**src/rtl/vedacao_ctrl.sv**
```systemverilog
// ---------------------------------------------------------------------------
// vedacao_ctrl -- bottle capping (sealing) station controller.
//
// Holds the capper actuator on for SEAL_CYCLES cycles per bottle in position,
// keeps a saturating stock count of caps, raises an alarm when a bottle is
// waiting and no caps are left, and guarantees one seal per bottle.
//
// Ports
//   clk         in   system clock, rising edge
//   reset       in   asynchronous reset, active low
//   pos_ve      in   bottle held in sealing position (level)
//   add_rolhas  in   refill request, each high cycle adds REFILL caps
//   selador     out  capper actuator drive
//   ve_done     out  one-cycle pulse, current bottle sealed
//   alarme      out  stock empty while a bottle waits
//   estoque     out  current cap stock, 0..MAX_STOCK
//   busy        out  controller not idle
//
// All outputs decode registered state only.
// ---------------------------------------------------------------------------
module vedacao_ctrl #(
  parameter int SEAL_CYCLES = 4,   // 1..15
  parameter int REFILL      = 15,
  parameter int MAX_STOCK   = 99
) (
  input  logic       clk,
  input  logic       reset,
  input  logic       pos_ve,
  input  logic       add_rolhas,
  output logic       selador,
  output logic       ve_done,
  output logic       alarme,
  output logic [6:0] estoque,
  output logic       busy
);

  localparam logic [2:0] S_IDLE    = 3'd0;
  localparam logic [2:0] S_SEAL    = 3'd1;
  localparam logic [2:0] S_DONE    = 3'd2;
  localparam logic [2:0] S_RELEASE = 3'd3;
  localparam logic [2:0] S_EMPTY   = 3'd4;

  localparam logic [3:0] TLOAD    = 4'(SEAL_CYCLES - 1);
  localparam logic [8:0] REFILL_W = 9'(REFILL);
  localparam logic [8:0] MAX_W    = 9'(MAX_STOCK);

  logic [2:0] state_q, state_d;
  logic [3:0] timer_q, timer_d;
  logic [6:0] stock_q, stock_d;
  logic       dec;
  logic [8:0] sum_w;
  logic       has_stock;

  assign has_stock = (stock_q != 7'd0);

  always_comb begin
    state_d = state_q;
    timer_d = timer_q;
    dec     = 1'b0;
    case (state_q)
      S_IDLE: begin
        if (pos_ve && has_stock) begin
          state_d = S_SEAL;
          timer_d = TLOAD;
        end else if (pos_ve) begin
          state_d = S_EMPTY;
        end
      end
      S_SEAL: begin
        // Line stop wins over completion: an aborted bottle consumes no cap.
        if (!pos_ve) begin
          state_d = S_IDLE;
        end else if (timer_q == 4'd0) begin
          state_d = S_DONE;
          dec     = 1'b1;
        end else begin
          timer_d = timer_q - 4'd1;
        end
      end
      S_DONE:    state_d = S_RELEASE;
      // Bottle must leave position before the next one can be sealed.
      S_RELEASE: if (!pos_ve) state_d = S_IDLE;
      S_EMPTY: begin
        if (!pos_ve) begin
          state_d = S_IDLE;
        end else if (has_stock) begin
          state_d = S_SEAL;
          timer_d = TLOAD;
        end
      end
      default:   state_d = S_IDLE;
    endcase
  end

  // 9-bit sum so refill plus stock never wraps before saturation. dec only
  // fires in SEAL, which is only entered with stock > 0, so no underflow.
  always_comb begin
    sum_w   = {2'b00, stock_q} + (add_rolhas ? REFILL_W : 9'd0) - {8'd0, dec};
    stock_d = (sum_w > MAX_W) ? MAX_W[6:0] : sum_w[6:0];
  end

  always_ff @(posedge clk or negedge reset) begin
    if (!reset) begin
      state_q <= S_IDLE;
      timer_q <= 4'd0;
      stock_q <= 7'd0;
    end else begin
      state_q <= state_d;
      timer_q <= timer_d;
      stock_q <= stock_d;
    end
  end

  assign selador = (state_q == S_SEAL);
  assign ve_done = (state_q == S_DONE);
  assign alarme  = (state_q == S_EMPTY);
  assign busy    = (state_q != S_IDLE);
  assign estoque = stock_q;

endmodule

```
**config.mk**
```make
export PLATFORM = ihp-sg13g2
export DESIGN_NAME = vedacao_ctrl
export DESIGN_NICKNAME = d
export VERILOG_FILES = /design/src/rtl/vedacao_ctrl.sv
export SDC_FILE = /design/constraint.sdc
export NUM_CORES = 1
export LEC_CHECK = 0
export ABC_AREA = 1
export BUFFER_PORTS_ARGS = -buffer_cell sg13g2_buf_2
export CORE_ASPECT_RATIO = 1.1
export CORE_MARGIN = 24
export CORE_UTILIZATION = 35
export CTS_BUF_LIST = sg13g2_buf_16
export DETAILED_ROUTE_END_ITERATION = 16
export HOLD_SLACK_MARGIN = 0.12
export REMOVE_ABC_BUFFERS = 1
export SYNTH_ARGS = -nofsm -noshare
export SYNTH_HDL_FRONTEND = slang
export SYNTH_SLANG_ARGS = --single-unit
```
**constraint.sdc**
```tcl
create_clock -name clk -period 1.54 [get_ports clk]
set_input_delay 0.308 -clock clk [delete_from_list [all_inputs] [get_ports clk]]
set_output_delay 0.308 -clock clk [all_outputs]
set_load 0.1 [all_outputs]
```
==> results of run 1 <==
-- per-layer routing --
layer	wire length [um]	global-route usage, %	vias up	share of wire [%]
Metal4	136	0.1389	0	3.9
Metal2	1865	8.785	441	54
Metal1	-	-	537	-
Metal5	0	0	-	0
Metal3	1464	5.160	25	42
-- metrics by stage --
step           std cells  total power, W  TNS, ns  area, sq um  hold WS [ns]
2_1_floorplan        132        0.001912   -1.495         1760        0.2605
3_3_place_gp         173        0.002299  -0.1149         2090        0.2825
3_5_place_dp         173        0.002324  -0.2770         2090        0.2887
4_1_cts              176        0.002713        0         2226        0.2971
5_1_grt              179        0.002905  -0.6088         2253        0.3230
6_report             179        0.002742        0         2253        0.2910
-- cells in the mapped netlist (3+ instances only) --
| cell type | instances | area (sq um) |
|---|---|---|
| xnor2_1 | 7 | 101.6 |
| nand2b_1 | 3 | 27.22 |
| nor2_2 | 5 | 54.43 |
| nor2_1 | 9 | 65.32 |
| nand3_1 | 11 | 99.79 |
| a21oi_1 | 7 | 63.50 |
| dfrbpq_1 | 14 | 685.8 |
| inv_1 | 17 | 92.53 |
| nand2_2 | 12 | 130.6 |
| nand2_1 | 21 | 152.4 |
| o21ai_1 | 11 | 99.79 |
-- state kept, by name, indices dropped and copies added (netlist names) --
| register | flops |
|---|---|
| estoque | 7 |
| timer_q | 4 |
| state_q | 3 |
-- layout make-up --
| class | count | area [sq um] | area share (%) |
|---|---|---|---|
| sequential | 14 | 687.7 | 30.52 |
| clock buffer | 3 | 136.1 | 6.039 |
| multi-input combinational | 100 | 967.1 | 42.91 |
| timing repair buffer | 44 | 352.0 | 15.62 |
| inverter | 18 | 110.7 | 4.911 |
-- worst max-delay path: stages, from the launching register on --
cell and delay, ns:
dfrbpq_1 0.18, nor2_2 0.08, buf_1 0.09, nand2_2 0.05
nor2_2 0.06, nand2_1 0.05, nand2_1 0.04, nand2_2 0.06
nor2b_2 0.07, nand2_2 0.05, nand2_2 0.04, nand2_2 0.05
nand2_2 0.05, nand3_1 0.07, nand2b_1 0.08, nand3_1 0.12
nand3_1 0.08, buf_4 0.11, nand2_2 0.05, nand2_1 0.03
-- power by group --
group / total [W] / internal (W) / switching, W
combinational: 0.00154 / 0.000504 / 0.00104
sequential: 0.000815 / 0.000727 / 0.0000877
clock: 0.000385 / 0.000284 / 0.000101
total: 0.00274 / 0.00152 / 0.00123
-- logic make-up after synthesis --
logic type | synth area share (%)
and+or+nand+nor | 36.08
AOI/OAI and AO/OA | 12.06
buffers and inverters | 6.289
DFF | 38.97
xor gates and xnor gates | 6.598
-- final timing paths --
path	end	cells past startpoint	slack, ns
worst max register to register	estoque[0]	19	0.01
worst min-delay path	timer_q[3]	2	0.29
max in group asynchronous	estoque[5]	2	0.83
worst max-delay path	estoque[0]	19	0.01
min in group asynchronous	state_q[2]	1	0.43
worst min register to register	timer_q[3]	2	0.29
-- what timing repair did --
| action | in CTS | in global routing |
|---|---|---|
| setup endpoints to repair | 0 | 7 |
| gates resized for setup | 0 | 2 |
| setup buffers | 0 | 4 |
==> flow_metrics.py, run 1 <==
metrics = {
    "status": {
        "status": "finished clean",
    },
    "synth": {
        "synth_cells": 132,
        "yosysWarnings": 1,
        "synthDistinctLibCells": 23,
        "syn_area_sq_mm": 0.001760,
        "synth_ff_type": "dfrbpq_1",
        "ys_seq_area_share_pct": 38.97,
        "synth-seq-cells": 14,
        "synth.avg_cell_area_sq_um": 13.33,
    },
    "grt": {
        "grt_overflow": 0,
        "grt_max_degree": 9,
        "antenna_found_initial": 0,
        "track_usage_pct": 3.378,
        "grt_pass1_wl_mm": 5.522,
        "grt_pass1_vias": 998,
    },
    "power_and_ir_drop": {
        "peakVddDrop_mv": 9.423,
        "p_leak_nw": 169.3,
        "cellPowerDensity_mw_per_mm2": 1217,
    },
    "timing": {
        "rsz0062_at_grt": "true",
        "worst_pin_slew_ns": 0.3710,
        "finalCritPeriodShare_pct": 99.18,
        "drv_fanout": 0,
        "fmax_ghz": 0.6547,
        "maxSlewViolCount": 0,
        "setup_viol": 0,
        "relSlewSlack_pct": 85.20,
        "hold_violations": 0,
        "skew_ns": 0.001402,
        "fin_ws_ns": 0.01266,
        "min_period_ns": 1.527,
    },
    "route": {
        "via_per_inst": 5.603,
        "final_antenna_net_count": 0,
        "avgRoutedWirePerCell_um": 19.36,
        "wirelength_mm": 3.465,
        "drcViolationCount": 0,
        "drtIter0Drc": 41,
        "dr.pass1.iters": 4,
        "num_vias": 1003,
    },
    "clock_network": {
        "cts.sinks": 14,
        "root_buffer": "buf_16",
        "ctsHtreeMaxLevel": 1,
        "clkTransAtPathRegs_ns": 0.02,
        "cts_max_path_buffers": 2,
        "holdBufCountCts": 0,
        "clock_latency_ns": 0.12,
        "cts_buffers": 3,
        "cts_tree": "built",
    },
    "floorplanning": {
        "rows": 19,
        "core_area_sq_mm": 0.004826,
        "boundaryPins": 15,
        "die_y_um": 122.4,
        "die_area_sq_mm": 0.01415,
        "fp.dieW_um": 115.6,
        "start_util_pct": 36.47,
        "taps": 0,
    },
    "min_path": {
        "worstHoldStart": "timer_q[3]",
        "hold_path_class": "reg -> reg",
    },
    "critical_path": {
        "cp.required_ns": 1.54,
        "critical_path.startpoint": "state_q[1]",
        "crit-reg2reg-launch": "state_q[1]",
        "crit_path_end_kind": "flip-flop",
        "worstSetupPathType": "reg -> reg",
        "arrival_ns": 1.53,
        "cp_max_fo": 5,
        "critPathLaunchType": "flip-flop",
    },
    "place": {
        "dp_hpwl_mm": 2.743,
        "gp_congestion": 0.4823,
        "post-place-ws_ns": -0.06724,
        "portBuffers": 14,
    },
    "final_layout": {
        "layout_commonest_cell": "buf_1",
        "fin_nets": 185,
        "final_cell_mix": "29 x buf_1, 20 x nand2_1, 17 x inv_1",
        "antenna_cells": 0,
        "num-fill-cells": 317,
        "final_util_pct": 46.69,
        "area_delta_synth_final_pct": 28.04,
        "final_layout_size_suffix_gt1_share_pct": 22.91,
    },
    "flow_run": {
        "max_cap_viol_count": 0,
    },
}
No activity file was read; power rests on OpenSTA's default activity.
==> run 2, diff against run 1 <==
- CORE_ASPECT_RATIO: 1.1 -> not set
- CORE_UTILIZATION: 35 -> 42
- clock period: 1.54 -> 1.67 ns (I/O delays scaled with it)
==> run 2 against run 1 <==
Compared with the run above: setup slack improved by 0.12 ns; sequential share of layout area grew 1.0 points; count of clock-buffer cells in the layout is the same; largest cell class unchanged; critical endpoint unchanged; critical path type unchanged.
==> flow_metrics.py, run 2 (synthesis results as in run 1) <==
metrics = {
    "timing": {
        "fin_setup_tns_ns": 0,
        "fin_ws_ns": 0.1311,
        "worst_pin_slew_ns": 0.2498,
        "finalCritPeriodShare_pct": 92.15,
        "skew_ns": 0.0005742,
        "maxSlewViolCount": 0,
        "relSlewSlack_pct": 90.04,
        "drv_fanout": 0,
        "min_period_ns": 1.539,
        "fmax_ghz": 0.6498,
        "hold_violations": 0,
        "setup_viol": 0,
    },
    "route": {
        "drcViolationCount": 0,
        "wl_metal2_mm": 1.820,
        "dr_wl_metal4_um": 115,
        "wirelength_mm": 3.247,
        "final_antenna_net_count": 0,
        "num_vias": 935,
        "wl_metal3_mm": 1.311,
        "dr.pass1.iters": 4,
        "avgRoutedWirePerCell_um": 19.21,
        "via_per_inst": 5.533,
        "drtIter0Drc": 44,
    },
    "power_and_ir_drop": {
        "cellPowerDensity_mw_per_mm2": 1124,
        "combinationalPowerShare_pct": 54.3,
        "internal_power_w": 0.001348,
        "sw_frac_of_total_pct": 45.11,
        "p_leak_nw": 119.7,
        "power_frac_seq_pct": 31.5,
        "clkPwrFrac_pct": 14.2,
        "peakVddDrop_mv": 6.401,
        "p_sw_w": 0.001108,
    },
    "clock_network": {
        "cts_max_path_buffers": 2,
        "cts.sinks": 14,
        "clkTransAtPathRegs_ns": 0.02,
        "root_buffer": "buf_16",
        "cts_tree": "built",
        "clock_latency_ns": 0.12,
        "ctsHtreeMaxLevel": 1,
        "cts_buffers": 3,
    },
    "grt": {
        "antenna_found_initial": 0,
        "track_usage_pct": 3.648,
        "gr-usage-metal4_pct": 0,
        "grt_overflow": 0,
        "busiest_layer": "Metal2",
        "grt_pass1_wl_mm": 5.241,
        "grt_max_degree": 9,
        "grt_pass1_vias": 941,
        "grtUsagemetal3_pct": 5.493,
        "gr-usage-metal2_pct": 9.602,
    },
    "place": {
        "portBuffers": 14,
        "dp_hpwl_mm": 2.535,
        "gp_congestion": 0.4862,
        "post-place-ws_ns": -0.003789,
    },
    "critical_path": {
        "crit-reg2reg-launch": "state_q[1]",
        "critPathLaunchType": "flip-flop",
        "reg2reg_to": "estoque[0]",
        "arrival_ns": 1.54,
        "cp_slowest_cell": "dfrbpq_2",
        "r2r_slack_ns": 0.13,
        "crit_path_end_kind": "flip-flop",
        "reg2reg_depth": 18,
        "cp_max_fo": 4,
        "crit_path_frequent_cell": "nand2_2",
        "cp.required_ns": 1.67,
        "cp_cell_sequence": "nor2_2 > nand3_1 > nor2_2 > nand2_2 > nand2b_2 > nand2_2 > nand2_2 > nand2_2 > nand2_2 > nand2_2 > nand2_2 > nand2_2 > xnor2_1 > nand2_1 > nand2_1 > nand2_2 > nand2_2 > nand2_1",
        "worstSetupPathType": "reg -> reg",
        "slowest_delay_ns": 0.19,
    },
    "min_path": {
        "holdPathStages": 2,
        "worstHoldStart": "timer_q[3]",
        "hold_path_class": "reg -> reg",
        "min_to": "timer_q[3]",
    },
    "final_layout": {
        "fin_nets": 175,
        "multiInputGateArea_sq_um": 970.7,
        "num-fill-cells": 222,
        "area_delta_synth_final_pct": 24.23,
        "final_cell_mix": "19 x nand2_1, 19 x buf_1, 17 x inv_1",
        "final_util_pct": 56.20,
        "seqCellArea_sq_um": 689.5,
        "largest_reg_flops": 7,
        "final_layout_size_suffix_gt1_share_pct": 25.44,
        "antenna_cells": 0,
    },
    "floorplanning": {
        "start_util_pct": 45.24,
        "boundaryPins": 15,
        "fp.dieW_um": 112.7,
        "taps": 0,
        "die_y_um": 112.7,
        "core_area_sq_mm": 0.003890,
        "die_area_sq_mm": 0.01271,
        "rows": 16,
    },
    "flow_run": {
        "max_cap_viol_count": 0,
    },
    "status": {
        "status": "finished clean",
    },
}
## run 2: power by group through the flow
stage	Sequential [W]	Clock (W)	Combinational, W
final	0.000773	0.000348	0.00133
after global routing	0.000796	0.000364	0.00146
after CTS	0.000776	0.000355	0.00128
after detailed placement	0.000778	0	0.00128
after global placement	0.000771	0	0.00125
after floorplan	0.00102	0	0.000741
## run 2: critical path, delay by kind of cell, from the launching register on
family / cells / cell delay, ns
xor+xnor: 1 / 0.10
flops: 1 / 0.19
simple gates: 17 / 1.13
## run 2: worst max path at each step
stage                    start          to  cells past startpoint
floorplan           state_q[0]  state_q[0]                      5
global placement        pos_ve  estoque[0]                     16
detailed placement      pos_ve  estoque[3]                     16
CTS                 state_q[1]  estoque[0]                     17
global route        state_q[1]  estoque[0]                     18
finish              state_q[1]  estoque[0]                     18
## run 2: timing repair
item | 4_1_cts | 5_1_grt
gates resized for setup | 0 | 4
endpoints found under the setup margin | 0 | 6
hold buffers | 0 | 0
setup buffers | 0 | 10
## run 2: routing by layer
metal,part of all wire [%],vias up
Metal3,40,18
Metal5,0,-
Metal1,-,514
Metal2,56,403
Metal4,3.5,0
## run 2: through the flow
| step | total power, W | hold slack [ns] | instances | cell area, sq um |
|---|---|---|---|---|
| 2_1_floorplan | 0.001763 | 0.2605 | 132 | 1760 |
| 3_3_place_gp | 0.002025 | 0.2753 | 156 | 1967 |
| 3_5_place_dp | 0.002053 | 0.2792 | 156 | 1967 |
| 4_1_cts | 0.002408 | 0.2867 | 159 | 2103 |
| 5_1_grt | 0.002616 | 0.3028 | 169 | 2186 |
| 6_report | 0.002457 | 0.2832 | 169 | 2186 |
## run 2: cell type report
| type | instances | share of cell area, % |
|---|---|---|
| inverter | 18 | 5.062 |
| sequential | 14 | 31.54 |
| timing repair buffer | 34 | 12.78 |
| clock buffer | 3 | 6.224 |
| multi-input combinational | 100 | 44.40 |
